**src/rtl/cache_arbiter_pkg.sv**
```systemverilog
// +----------------------------------------------------------------------------+
// | arbiter_types: state and grant encodings shared by the cache arbiter.       |
// | Rev 1.0                                                                      |
// +----------------------------------------------------------------------------+
`default_nettype none

package arbiter_types;

    typedef enum logic [1:0] {
        IDLE    = 2'd0,
        SERVE_I = 2'd1,
        SERVE_D = 2'd2
    } state_e;

    typedef enum logic {
        GRANT_I = 1'b0,
        GRANT_D = 1'b1
    } grant_e;

endpackage

`default_nettype wire

```
**src/rtl/cache_arbiter_if.sv**
```systemverilog
// +----------------------------------------------------------------------------+
// | cache_arbiter_if: I-cache, D-cache and physical-memory signals of the        |
// | arbiter. master = arbiter view, slave = environment view.  Rev 1.0          |
// +----------------------------------------------------------------------------+
`default_nettype none

interface cache_arbiter_if #(
    parameter int LINE_W = 256,
    parameter int ADDR_W = 32
);
    logic              i_read;
    logic [ADDR_W-1:0] i_address;
    logic [LINE_W-1:0] i_rdata;
    logic              i_resp;

    logic              d_read;
    logic              d_write;
    logic [ADDR_W-1:0] d_address;
    logic [LINE_W-1:0] d_wdata;
    logic [LINE_W-1:0] d_rdata;
    logic              d_resp;

    logic              pmem_read;
    logic              pmem_write;
    logic [ADDR_W-1:0] pmem_address;
    logic [LINE_W-1:0] pmem_wdata;
    logic [LINE_W-1:0] pmem_rdata;
    logic              pmem_resp;

    modport master (
        input  i_read, i_address, d_read, d_write, d_address, d_wdata,
               pmem_rdata, pmem_resp,
        output i_rdata, i_resp, d_rdata, d_resp,
               pmem_read, pmem_write, pmem_address, pmem_wdata
    );

    modport slave (
        output i_read, i_address, d_read, d_write, d_address, d_wdata,
               pmem_rdata, pmem_resp,
        input  i_rdata, i_resp, d_rdata, d_resp,
               pmem_read, pmem_write, pmem_address, pmem_wdata
    );

endinterface

`default_nettype wire

```
**src/rtl/cache_arbiter.sv**
```systemverilog
// +----------------------------------------------------------------------------+
// | cache_arbiter: round-robin arbiter sharing one physical memory port         |
// | between the I-cache and D-cache.  Rev 1.0                                    |
// +----------------------------------------------------------------------------+
`default_nettype none

module cache_arbiter
    import arbiter_types::*;
#(
    parameter int LINE_W = 256,
    parameter int ADDR_W = 32
) (
    input  wire              clk,
    input  wire              reset,
    cache_arbiter_if.master  bus
);

    state_e state_q, state_d;
    grant_e last_grant_q, last_grant_d;

    logic              w_pmem_read;
    logic              w_pmem_write;
    logic [ADDR_W-1:0] w_pmem_address;
    logic [LINE_W-1:0] w_pmem_wdata;
    logic              w_i_resp;
    logic              w_d_resp;
    logic              w_d_req;

    assign w_d_req = bus.d_read | bus.d_write;

    always_ff @(posedge clk) begin
        if (reset) begin
            state_q      <= IDLE;
            last_grant_q <= GRANT_I;
        end else begin
            state_q      <= state_d;
            last_grant_q <= last_grant_d;
        end
    end

    always_comb begin
        state_d        = state_q;
        last_grant_d   = last_grant_q;
        w_pmem_read    = 1'b0;
        w_pmem_write   = 1'b0;
        w_pmem_address = '0;
        w_pmem_wdata   = bus.d_wdata;
        w_i_resp       = 1'b0;
        w_d_resp       = 1'b0;

        case (state_q)
            IDLE: begin
                // Under contention the side that did not win last time goes next.
                if (bus.i_read && w_d_req) begin
                    if (last_grant_q == GRANT_I) begin
                        state_d      = SERVE_D;
                        last_grant_d = GRANT_D;
                    end else begin
                        state_d      = SERVE_I;
                        last_grant_d = GRANT_I;
                    end
                end else if (bus.i_read) begin
                    state_d      = SERVE_I;
                    last_grant_d = GRANT_I;
                end else if (w_d_req) begin
                    state_d      = SERVE_D;
                    last_grant_d = GRANT_D;
                end
            end

            SERVE_I: begin
                w_pmem_read    = bus.i_read;
                w_pmem_address = bus.i_address;
                w_i_resp       = bus.pmem_resp;
                if (bus.pmem_resp) begin
                    state_d = IDLE;
                end
            end

            SERVE_D: begin
                // A simultaneous read and write is illegal; the write takes priority.
                w_pmem_read    = bus.d_read & ~bus.d_write;
                w_pmem_write   = bus.d_write;
                w_pmem_address = bus.d_address;
                w_d_resp       = bus.pmem_resp;
                if (bus.pmem_resp) begin
                    state_d = IDLE;
                end
            end

            default: begin
                state_d = IDLE;
            end
        endcase
    end

    assign bus.pmem_read    = w_pmem_read;
    assign bus.pmem_write   = w_pmem_write;
    assign bus.pmem_address = w_pmem_address;
    assign bus.pmem_wdata   = w_pmem_wdata;
    assign bus.i_resp       = w_i_resp;
    assign bus.d_resp       = w_d_resp;
    assign bus.i_rdata      = bus.pmem_rdata;
    assign bus.d_rdata      = bus.pmem_rdata;

endmodule

`default_nettype wire

```
**src/flat_wrapper.sv**
```systemverilog
// flat-port wrapper written by rule: the top's interface ports become plain ports
module cache_arbiter_flat import arbiter_types::*;
#(
    parameter int LINE_W = 256,
    parameter int ADDR_W = 32
)
  (clk, reset, bus_i_read, bus_i_address, bus_d_read, bus_d_write, bus_d_address, bus_d_wdata, bus_pmem_rdata, bus_pmem_resp, bus_i_rdata, bus_i_resp, bus_d_rdata, bus_d_resp, bus_pmem_read, bus_pmem_write, bus_pmem_address, bus_pmem_wdata);
  cache_arbiter_if #(.LINE_W(LINE_W), .ADDR_W(ADDR_W)) bus_i ();
  input  wire clk;
  input  wire reset;
  input wire logic [$bits(bus_i.i_read)-1:0] bus_i_read;
  input wire logic [$bits(bus_i.i_address)-1:0] bus_i_address;
  input wire logic [$bits(bus_i.d_read)-1:0] bus_d_read;
  input wire logic [$bits(bus_i.d_write)-1:0] bus_d_write;
  input wire logic [$bits(bus_i.d_address)-1:0] bus_d_address;
  input wire logic [$bits(bus_i.d_wdata)-1:0] bus_d_wdata;
  input wire logic [$bits(bus_i.pmem_rdata)-1:0] bus_pmem_rdata;
  input wire logic [$bits(bus_i.pmem_resp)-1:0] bus_pmem_resp;
  output wire logic [$bits(bus_i.i_rdata)-1:0] bus_i_rdata;
  output wire logic [$bits(bus_i.i_resp)-1:0] bus_i_resp;
  output wire logic [$bits(bus_i.d_rdata)-1:0] bus_d_rdata;
  output wire logic [$bits(bus_i.d_resp)-1:0] bus_d_resp;
  output wire logic [$bits(bus_i.pmem_read)-1:0] bus_pmem_read;
  output wire logic [$bits(bus_i.pmem_write)-1:0] bus_pmem_write;
  output wire logic [$bits(bus_i.pmem_address)-1:0] bus_pmem_address;
  output wire logic [$bits(bus_i.pmem_wdata)-1:0] bus_pmem_wdata;
  assign bus_i.i_read = bus_i_read;
  assign bus_i.i_address = bus_i_address;
  assign bus_i.d_read = bus_d_read;
  assign bus_i.d_write = bus_d_write;
  assign bus_i.d_address = bus_d_address;
  assign bus_i.d_wdata = bus_d_wdata;
  assign bus_i.pmem_rdata = bus_pmem_rdata;
  assign bus_i.pmem_resp = bus_pmem_resp;
  assign bus_i_rdata = bus_i.i_rdata;
  assign bus_i_resp = bus_i.i_resp;
  assign bus_d_rdata = bus_i.d_rdata;
  assign bus_d_resp = bus_i.d_resp;
  assign bus_pmem_read = bus_i.pmem_read;
  assign bus_pmem_write = bus_i.pmem_write;
  assign bus_pmem_address = bus_i.pmem_address;
  assign bus_pmem_wdata = bus_i.pmem_wdata;
  cache_arbiter #(.LINE_W(LINE_W), .ADDR_W(ADDR_W)) u_core (.clk(clk), .reset(reset), .bus(bus_i));
endmodule
```
**config.mk**
```make
export PLATFORM = asap7
export DESIGN_NAME = cache_arbiter_flat
export DESIGN_NICKNAME = d
export VERILOG_FILES = /design/src/rtl/cache_arbiter_pkg.sv /design/src/rtl/cache_arbiter_if.sv /design/src/rtl/cache_arbiter.sv /design/src/flat_wrapper.sv
export SDC_FILE = /design/constraint.sdc
export NUM_CORES = 1
export LEC_CHECK = 0
export BUFFER_PORTS_ARGS = -buffer_cell BUFx3_ASAP7_75t_R
export CORE_AREA = 2.5 2.5 44.6 44.8
export CORNER = BC
export DETAILED_ROUTE_END_ITERATION = 16
export DIE_AREA = 0 0 47.1 47.3
export PLACE_DENSITY = 0.3
export SLEW_MARGIN = 40
export SYNTH_ARGS = -nofsm -noshare
export SYNTH_HDL_FRONTEND = slang
export SYNTH_SLANG_ARGS = --single-unit
export TNS_END_PERCENT = 20
```
**constraint.sdc**
```tcl
# times in ps, capacitances in fF
create_clock -name clk -period 133 [get_ports clk]
set_input_delay 6.65 -clock clk [delete_from_list [all_inputs] [get_ports clk]]
set_output_delay 6.65 -clock clk [all_outputs]
set_load 2 [all_outputs]
```
==> results of run 1 <==
==> synthesized netlist by cell type <==
cell        n
BUFx6f      8
AND2x4      2
NOR2x1      2
INVx1       3
OAI22x1     1
NAND2x1     1
AO22x1      2
OA211x2     3
OAI21x1     1
AO22x2     30
AND2x2      1
OR2x2       1
BUFx2     768
INVx3       2
DFFHQNx1    3
AO32x1      1
AND3x1      5
==> path summary, 6_finish.rpt <==
kind,from,end,cells past startpoint
max,u_core.state_q[1],bus_pmem_address[27],5
min,bus_pmem_resp,u_core.state_q[0],3
max reg2reg,u_core.state_q[1],u_core.state_q[1],4
min reg2reg,u_core.last_grant_q,u_core.last_grant_q,2
==> kinds of logic after synthesis <==
| logic type | Yosys count |
|---|---|
| AND/OR/NAND/NOR | 12 |
| AO/OA/AOI/OAI | 38 |
| buffers and inverters | 781 |
| flip-flops | 3 |
==> per-stage QoR <==
stage	power [uW]	setup WS, ps	instance area, sq um
3_3_place_gp	427	-14.9	29.2
3_5_place_dp	425	-15.8	29.2
5_1_grt	604	-48.7	31.1
2_1_floorplan	928	15.6	64.8
6_report	580	-41.2	31.1
4_1_cts	591	-51.6	31.1
==> sequential cells by signal (all words and copies together) (netlist names) <==
signal	cells
u_core.state_q	2
u_core.last_grant_q	1
==> where the power goes <==
part / leakage (uW) / switching [uW] / internal [uW]
clock network: 0.000500 / 24.0 / 111
logic: 0.0146 / 192 / 207
registers: 0.000522 / 5.70 / 41.3
==> what timing repair did <==
item                                   4_1_cts  5_1_grt
gates resized for setup                     21        0
setup buffers                                2        1
endpoints found under the hold margin        1        0
hold buffers                                 1        0
pin swaps                                   24        2
setup endpoints to repair                   36       37
cloned                                       1        0
==> worst max-delay path, delay by kind of cell (launching register included) <==
| family | cells | cell delay (ps) |
|---|---|---|
| buffers and inverters | 3 | 40 |
| AOI/OAI and AO/OA | 1 | 20 |
| DFF | 1 | 47 |
| and+or+nand+nor | 1 | 18 |
==> cell type report <==
cell class	instances	share of cell area [%]
Tap cell	388	36.3
Inverter	5	0.890
Multi-Input combinational cell	50	21.1
Timing Repair Buffer	119	36.9
Clock buffer	4	1.92
Sequential cell	3	2.86
==> routing by layer <==
metal / GRT usage, % / part of all wire, %
M2: 3.69 / 7.9
M3: 2.20 / 5.9
M4: 22.0 / 41
M5: 22.8 / 42
M6: 2.50 / 3.1
M7: 0.0199 / 0.044
==> metrics.cfg, run 1 <==
[setup_path]
start_kind = flip-flop
required_ps = 126
path_max_fanout = 14
slowest_stage = DFFHQNx2
crit_type = reg2out
crit_arrival_ps = 168
ff2ff_setup_slack_ps = 1
end_kind = primary output
crit_path_max_incr_delay_ps = 47
crit_path_cell_trace = INVx3 > AND2x4 > BUFx12f > AO22x2 > BUFx6f

[cells_and_area]
num_antenna_cells = 0
syn_to_final_growth_pct = -52.0
layout-drive-gt1-share_pct = 91.2
nFillCells = 5849
layout_common_cells = 103 x BUFx3, 32 x AO22x2, 13 x BUFx6f
final_common_cell = BUFx3
multi_input_area_sq_um = 6.56
finalNetCount = 764
stdcell_count = 569
final-seq-area_sq_um = 0.889
fin_util_pct = 1.77

[logic_synthesis]
synth_seq_cells = 3
synth_nets = 1416
synthXorXnorAreaFrac_pct = 0
synth_comb_area_leader = buffers and inverters
yosys_warnings = 1
syn_inst = 834
netlist.top_cell.by_area = BUFx2
yosysTopAreaCellShare_pct = 86.4
synth_cell_types = 17
synthesis.area_sq_um = 64.8
avgSynthCellArea_sq_um = 0.0777
synth-simple-area-share_pct = 1.80
synth-seq-area-share_pct = 1.35
synthTopCellsByArea = BUFx2 86%, AO22x2 6.7%, BUFx6f 1.8%
yosys.area_share.adder_pct = 0
synth_compound_area_share_pct = 8.28

[flow_run]
drv_cap = 0

[cts]
clock_tree.buffer_depth = 2
clkTransAtPathRegs_ps = 7
cts_tree = done
cts_buffers = 3
htree_levels = 1
clock_sinks = 3
root_buffer = BUFx8
worstSkewPairLatency_ps = 34

[hold_path]
hp-class = in2reg

[detailed_routing]
wl_m4_um = 7460
wl_m2_um = 1440
final_antenna_net_count = 0
wl_per_cell_um = 31.8
viasPerCell = 6.35
drc = 0
finalWirelength_um = 18100
dr.pass1.iters = 4
wl_m3_um = 1070
dr_total_vias = 3612
drtIter0Drc = 158

[placement]
dp_hpwl_um = 17900
io_buffers = 105
gp_congestion = 0.593
dpl.cell_count = 560

[pwr]
powerDensity_nw_per_um2 = 18600
peakVddDrop_uv = 3960
p_leak_uw = 0.0156

[sta]
rsz0062_at_grt = true
max_freq_mhz = 5740
hold_violations = 0
holdWs_ps = 6.34
period_share_pct = 131
min_period_ps = 174
fin_skew_ps = 0.741
fin_setup_tns_ps = -1345
setup_violations = 36
tightest_slew_ps = 41.1
relSlewSlack_pct = 87.2
setup_slack_ps = -41.2
maxSlewViolCount = 0

[outcome]
status = complete, but fails checks
failed_checks = setup timing

[global_routing]
grt_start_max_net_pins = 15
grt_pass1_vias = 2714
grt.total_usage_pct = 9.26
grt_pass1_wl_um = 18600
gr-total-overflow = 0

[die]
row_count = 155
die_y_um = 47.3
initial_core_util_pct = 3.69
dieArea_sq_um = 2230
num_io_pins = 1386
die_x_um = 47.1
core_area_sq_um = 1760

No activity file was read; power rests on OpenSTA's default activity.
==> run 2, diff against run 1 <==
CTS_BUF_LIST = BUFx16f_ASAP7_75t_R   (was unset)
GPL_TIMING_DRIVEN = 0   (was unset)
==> metrics.cfg, run 2 (same netlist as run 1, synthesis figures left out) <==
[sta]
maxSlewViolCount = 0  ; unchanged
period_share_pct = 140  ; was 131%
fin_skew_ps = 0.828  ; was 0.741 ps
relSlewSlack_pct = 86.7  ; was 87.2%
tightest_slew_ps = 42.6  ; was 41.1 ps
hold_violations = 0  ; unchanged
setup_slack_ps = -53.2  ; was -41.2 ps
fin_setup_tns_ps = -1616  ; was -1345 ps
setup_violations = 35  ; was 36
max_freq_mhz = 5370  ; was 5740 MHz
holdWs_ps = 10.7  ; was 6.34 ps
min_period_ps = 186  ; was 174 ps
rsz0062_at_grt = true  ; unchanged

[detailed_routing]
viasPerCell = 5.19  ; was 6.35
drc = 0  ; unchanged
top_layer = M7  ; unchanged
wl_per_cell_um = 8.78  ; was 31.8 um
finalWirelength_um = 18500  ; was 18,100 um
dr.pass1.iters = 4  ; unchanged
drtIter0Drc = 125  ; was 158
dr_total_vias = 10900  ; was 3,612
wl_m2_um = 3850  ; was 1440 um
wl_m4_um = 5660  ; was 7460 um
final_antenna_net_count = 0  ; unchanged
wl_m3_um = 5550  ; was 1070 um

[die]
die_x_um = 47.1  ; unchanged
num_io_pins = 1386  ; unchanged
die_y_um = 47.3  ; unchanged
row_count = 155  ; unchanged
core_area_sq_um = 1760  ; unchanged
dieArea_sq_um = 2230  ; unchanged
initial_core_util_pct = 3.69  ; unchanged

[outcome]
failed_checks = setup timing  ; unchanged
status = complete, but fails checks  ; unchanged

[setup_path]
worstSetupStartpoint = u_core.state_q[0]  ; was u_core.state_q[1]
crit_path_max_incr_delay_ps = 37  ; was 47 ps
crit_type = reg2out  ; unchanged
slowest_stage = DFFHQNx1  ; was DFFHQNx2
crit_path_cell_trace = BUFx6f > INVx3 > AND2x6 > BUFx6f > AO22x2 > BUFx6f  ; was INVx3 > AND2x4 > BUFx12f > AO22x2 > BUFx6f
r2r-start = u_core.state_q[1]  ; unchanged
crit_arrival_ps = 180  ; was 168 ps
cp_top_family = buffers and inverters  ; was flip-flops
start_kind = flip-flop  ; unchanged
end_kind = primary output  ; unchanged
path_max_fanout = 7  ; was 14
required_ps = 126  ; about the same
crit_top_cell = BUFx6f
cp_num_buf_inv = 4  ; was 3

[cts]
worstSkewPairLatency_ps = 29  ; was 34 ps
clock_sinks = 3  ; unchanged
clkTransAtPathRegs_ps = 5  ; was 7 ps
htree_levels = 1  ; unchanged
cts_tree = done  ; unchanged
root_buffer = BUFx16f  ; was BUFx8
clock_tree.buffer_depth = 2  ; unchanged
cts_buffers = 3  ; unchanged

[flow_run]
drv_cap = 0  ; unchanged

[placement]
io_buffers = 873  ; was 105
dp_hpwl_um = 18300  ; was 17,900 um
place_ws_ps = -42.8  ; was -15.8 ps
gp_congestion = 0.605  ; was 0.593

[global_routing]
grt_pass1_wl_um = 20500  ; was 18,600 um
grt_pass1_vias = 10600  ; was 2,714
grt.total_usage_pct = 9.44  ; was 9.26%
grt_start_max_net_pins = 11  ; was 15
gr-total-overflow = 0  ; unchanged

[cells_and_area]
reg_top3 = u_core.state_q x2, u_core.last_grant_q x1  ; unchanged
nFillCells = 7152  ; was 5,849
num_antenna_cells = 0  ; unchanged
largest_register_ff_count = 2  ; unchanged
layout-drive-gt1-share_pct = 98.8  ; was 91.2%
syn_to_final_growth_pct = 140  ; was -52.0%
fin_util_pct = 8.84  ; was 1.77%
final_common_cell = BUFx3  ; unchanged
layout_common_cells = 856 x BUFx3, 769 x BUFx2, 30 x AO22x2  ; was 103 x BUFx3, 32 x AO22x2, 13 x BUFx6f
finalNetCount = 2301  ; was 764
regMostFlops = u_core.state_q  ; unchanged

[hold_path]
min_from = bus_pmem_resp  ; unchanged
hp-class = in2reg  ; unchanged

[pwr]
powerDensity_nw_per_um2 = 15000  ; was 18,600 nW/um^2
p_leak_uw = 0.100  ; was 0.0156 uW
peakVddDrop_uv = 4840  ; was 3960 uV

run 2: cell count changes in the layout (fill, tap and decap cells not counted), sizes merged:
cell  before   now
INV        5     6
BUF      123  1659
run 2: metal layers:
layer,vias to the layer above,track usage [%]
M7,-,0
M6,2,0
M5,4,9.66
M4,794,16.5
M3,1876,12.7
M2,4684,10.1
M1,3569,-
run 2: timing repair:
item                       CTS  global route
setup endpoints to repair   36            35
hold buffers                 1             0
resized for setup           46             0
pin swaps                    6             6
setup buffers                6             0
hold endpoints to repair     1             0
cloned                       2             0
run 2: cell type report:
type	count	area [sq um]	area share, %
Timing Repair Buffer	882	78.5	50.5
Buffer	774	56.9	36.6
Tap cell	388	11.3	7.28
Multi-Input combinational cell	50	6.59	4.24
Clock buffer	3	0.962	0.619
Sequential cell	3	0.875	0.563
Inverter	5	0.292	0.188
Clock inverter	1	0.0437	0.0281
run 2: worst paths after layout:
| path | slack (ps) | depth (start not counted) | end |
|---|---|---|---|
| hold / removal | 11 | 3 | u_core.state_q[0] |
| setup reg to reg | 8 | 4 | u_core.state_q[1] |
| hold reg to reg | 52 | 2 | u_core.last_grant_q |
| setup / recovery | -53 | 6 | bus_pmem_address[11] |
run 2: worst min-delay path: stages:
cell	delay (ps)
BUFx3	13
NOR2x1	6
OA211x2	21
run 2: power breakdown:
group / switching, uW / leakage [uW] / total (uW) / internal (uW)
Sequential: 3.36 / 0.000483 / 44.3 / 40.9
Clock: 38.5 / 0.000995 / 244 / 206
Combinational: 877 / 0.0989 / 2050 / 1170
Total: 919 / 0.100 / 2330 / 1410
run 2: through the flow:
stage	cells	total power [uW]	instance area, sq um
final	2106	2330	155
after global routing	2106	2460	155
after CTS	2106	2400	155
after detailed placement	2095	2110	153
after global placement	2095	2120	153
after floorplan	834	928	64.8
==> run 3, diff against run 2 <==
ABC_AREA = 1   (was unset)
CORE_AREA = 2.5 2.5 44.7 44.9   (was 2.5 2.5 44.6 44.8)
DIE_AREA = 0 0 47.2 47.4   (was 0 0 47.1 47.3)
PLACE_DENSITY = unset   (was 0.3)
==> metrics.cfg, run 3 <==
[outcome]
status = complete, but fails checks  ; unchanged
failed_checks = setup timing  ; unchanged

[sta]
hold_violations = 0  ; unchanged
setup_violations = 37  ; was 35
max_freq_mhz = 5190  ; was 5370 MHz
rsz0062_at_grt = true  ; unchanged
min_period_ps = 193  ; was 186 ps
holdWs_ps = 1.07  ; was 10.7 ps
maxSlewViolCount = 0  ; unchanged
fin_skew_ps = 0.738  ; was 0.828 ps
tightest_slew_ps = 36.7  ; was 42.6 ps
setup_slack_ps = -59.6  ; was -53.2 ps
period_share_pct = 145  ; was 140%
relSlewSlack_pct = 88.5  ; was 86.7%

[setup_path]
crit_arrival_ps = 186  ; was 180 ps
crit_type = reg2out  ; unchanged
start_kind = flip-flop  ; unchanged
path_max_fanout = 10  ; was 7
reg2reg_depth = 8  ; was 4
r2r-start = u_core.state_q[0]  ; was u_core.state_q[1]
ff2ff_setup_slack_ps = -26  ; was 8 ps
required_ps = 126  ; about the same
worstReg2RegEnd = u_core.state_q[1]  ; unchanged
end_kind = primary output  ; unchanged

[logic_synthesis]
postSynth.asyncResetShare_pct = 0  ; unchanged
yosysTopAreaCellShare_pct = 86.1  ; was 86.4%
synthesis.area_sq_um = 65.0  ; was 64.8 sq um
synth-simple-area-share_pct = 2.31  ; was 1.80%
synth_comb_area_leader = buffers and inverters  ; unchanged
synth-seq-area-share_pct = 1.35  ; about the same
synth_seq_cells = 3  ; unchanged
synth-main-ff-cell = DFFHQNx1  ; unchanged
yosys.area_share.adder_pct = 0  ; unchanged
avgSynthCellArea_sq_um = 0.0776  ; was 0.0777 sq um
synth_compound_area_share_pct = 8.23  ; was 8.28%
netlist.top_cell.by_area = BUFx2  ; unchanged
synthXorXnorAreaFrac_pct = 0  ; unchanged
yosysMostFrequentCell = BUFx2  ; unchanged
syn_inst = 838  ; was 834
synthTopCellsByArea = BUFx2 86%, AO22x2 6.7%, BUFx6f 1.3%  ; was BUFx2 86%, AO22x2 6.7%, BUFx6f 1.8%
synth_cell_types = 14  ; was 17
synth_common_cells = 768 x BUFx2, 30 x AO22x2, 6 x BUFx6f, 6 x INVx1, 5 x NAND2x1  ; was 768 x BUFx2, 30 x AO22x2, 8 x BUFx6f, 5 x AND3x1
synth_nets = 1420  ; was 1,416
yosys_warnings = 1  ; unchanged

[die]
dieArea_sq_um = 2240  ; was 2230 sq um
num_io_pins = 1386  ; unchanged
die_y_um = 47.4  ; was 47.3 um
row_count = 156  ; was 155
die_x_um = 47.2  ; was 47.1 um
core_area_sq_um = 1770  ; was 1760 sq um
initial_core_util_pct = 3.67  ; was 3.69%

[pwr]
p_switching_uw = 943  ; was 919 uW
finalPower_uw = 2400  ; was 2330 uW
pwr-share-seq_pct = 2.0  ; was 1.9%
p_leak_uw = 0.102  ; was 0.100 uW
peakVddDrop_uv = 4660  ; was 4840 uV
sw_frac_of_total_pct = 39.3  ; was 39.4%
power.internal_uw = 1450  ; was 1410 uW
powerDensity_nw_per_um2 = 15200  ; was 15,000 nW/um^2
combPwrFrac_pct = 87.8  ; was 87.6%
pwr-share-clk_pct = 10.2  ; was 10.5%

[detailed_routing]
finalWirelength_um = 18300  ; was 18,500 um
wl_per_cell_um = 8.65  ; was 8.78 um
dr.pass1.iters = 4  ; unchanged
drc = 0  ; unchanged
final_antenna_net_count = 0  ; unchanged
dr_total_vias = 11000  ; was 10,900
viasPerCell = 5.18  ; was 5.19
drtIter0Drc = 166  ; was 125

[cells_and_area]
regMostFlops = u_core.state_q  ; unchanged
layout_common_cells = 846 x BUFx3, 769 x BUFx2, 33 x BUFx6f, 33 x AO22x2  ; was 856 x BUFx3, 769 x BUFx2, 30 x AO22x2
layout-drive-gt1-share_pct = 98.6  ; was 98.8%
multi_input_area_sq_um = 6.91  ; was 6.59 sq um
reg_top3 = u_core.state_q x2, u_core.last_grant_q x1  ; unchanged
finalNetCount = 2310  ; was 2,301
nFillCells = 6854  ; was 7,152
syn_to_final_growth_pct = 142  ; was 140%
final-seq-area_sq_um = 0.904  ; was 0.875 sq um
num_antenna_cells = 0  ; unchanged
largest_register_ff_count = 2  ; unchanged
final_common_cell = BUFx3  ; unchanged

[hold_path]
hold_depth = 3  ; unchanged
hp-class = in2reg  ; unchanged
min_from = reset  ; was bus_pmem_resp
min_to = u_core.state_q[1]  ; was u_core.state_q[0]

[cts]
clock_sinks = 3  ; unchanged
root_buffer = BUFx16f  ; unchanged
worstSkewPairLatency_ps = 26  ; was 29 ps
htree_levels = 1  ; unchanged
cts_buffers = 3  ; unchanged
cts_tree = done  ; unchanged
clkTransAtPathRegs_ps = 5  ; about the same
clock_tree.buffer_depth = 2  ; unchanged

[placement]
gp_congestion = 0.617  ; was 0.605
io_buffers = 873  ; unchanged
dp_hpwl_um = 18100  ; was 18,300 um

[global_routing]
grt_pass1_vias = 10600  ; about the same
grt_start_max_net_pins = 11  ; unchanged
grt.total_usage_pct = 9.32  ; was 9.44%
gr-total-overflow = 0  ; unchanged
grt_pass1_wl_um = 20400  ; was 20,500 um

[flow_run]
drv_cap = 0  ; unchanged

==> run 3: cell types whose count changed in the layout (fill, tap and decap cells not counted), moves of 3 or more <==
cell / previous run / this run
BUFx12f: 0 / 4
AO22x2: 30 / 33
INVx1: 4 / 7
AND3x1: 5 / 2
BUFx3: 856 / 846
AOI21x1: 0 / 3
OA211x2: 3 / 0
NAND2x1: 1 / 5
BUFx6f: 26 / 33
==> run 3: metal layers <==
layer | global-route usage, % | routed length [um] | vias up
M6 | 0.197 | 62 | 8
M7 | 0 | 2 | -
M1 | - | - | 3584
M4 | 17.3 | 6000 | 766
M2 | 8.87 | 3360 | 4728
M3 | 12.9 | 5710 | 1856
M5 | 9.33 | 3190 | 34
==> run 3: timing repair <==
action | in CTS | in global routing
setup buffers | 6 | 3
gates resized for setup | 46 | 17
endpoints found under the setup margin | 38 | 38
pin swaps | 18 | 18
gates cloned | 2 | 0
hold buffers | 1 | 0
hold endpoints to repair | 3 | 0
==> run 3: worst max path at each step <==
stage	from	to	depth (start not counted)
after global placement	u_core.state_q[0]	bus_pmem_address[13]	5
final	u_core.state_q[0]	bus_pmem_address[25]	7
after floorplan	u_core.state_q[0]	u_core.state_q[1]	5
after global routing	u_core.state_q[0]	bus_pmem_address[25]	7
after CTS	u_core.state_q[0]	bus_pmem_address[20]	6
after detailed placement	u_core.state_q[1]	bus_pmem_address[20]	4
==> run 3: power groups by stage <==
stage	logic [uW]	clock network, uW	registers (uW)
after floorplan	883	0	48.9
after global placement	2080	0	49.3
after detailed placement	2080	0	49.5
after CTS	2160	245	48.4
after global routing	2230	249	48.8
final	2100	244	48.5
==> run 3: cell type report <==
class | count | share of cell area (%)
timing repair buffer | 885 | 50.5
buffer | 774 | 36.3
tap | 391 | 7.24
multi-input combinational | 53 | 4.39
clock buffer | 3 | 0.611
sequential | 3 | 0.574
inverter | 8 | 0.278
clock inverter | 1 | 0.0278
==> run 3: cell families after synthesis <==
group / count (synthesis)
AO/OA/AOI/OAI: 38
buffers and inverters: 782
flip-flops: 3
AND/OR/NAND/NOR: 15
==> run 3: critical path, cell delays in order (launching register included) <==
cell and delay [ps]:
DFFHQNx2 49, INVx4 9, NOR2x2 10, BUFx12f 15, BUFx6f 14, BUFx12f 15, AO22x2 22, BUFx4f 15
==> run 3: metrics by stage <==
stage               std cells  setup TNS [ps]  instance area [sq um]  utilization, %  setup slack [ps]
finish                   2118           -1870                    157            8.87             -59.6
global route             2118           -2195                    157            8.87             -67.5
CTS                      2115           -1840                    156            8.82             -59.8
detailed placement       2102           -1270                    153            8.61             -42.0
global placement         2102           -1254                    153            8.61             -41.6
floorplan                 838               0                   65.0               -              7.22
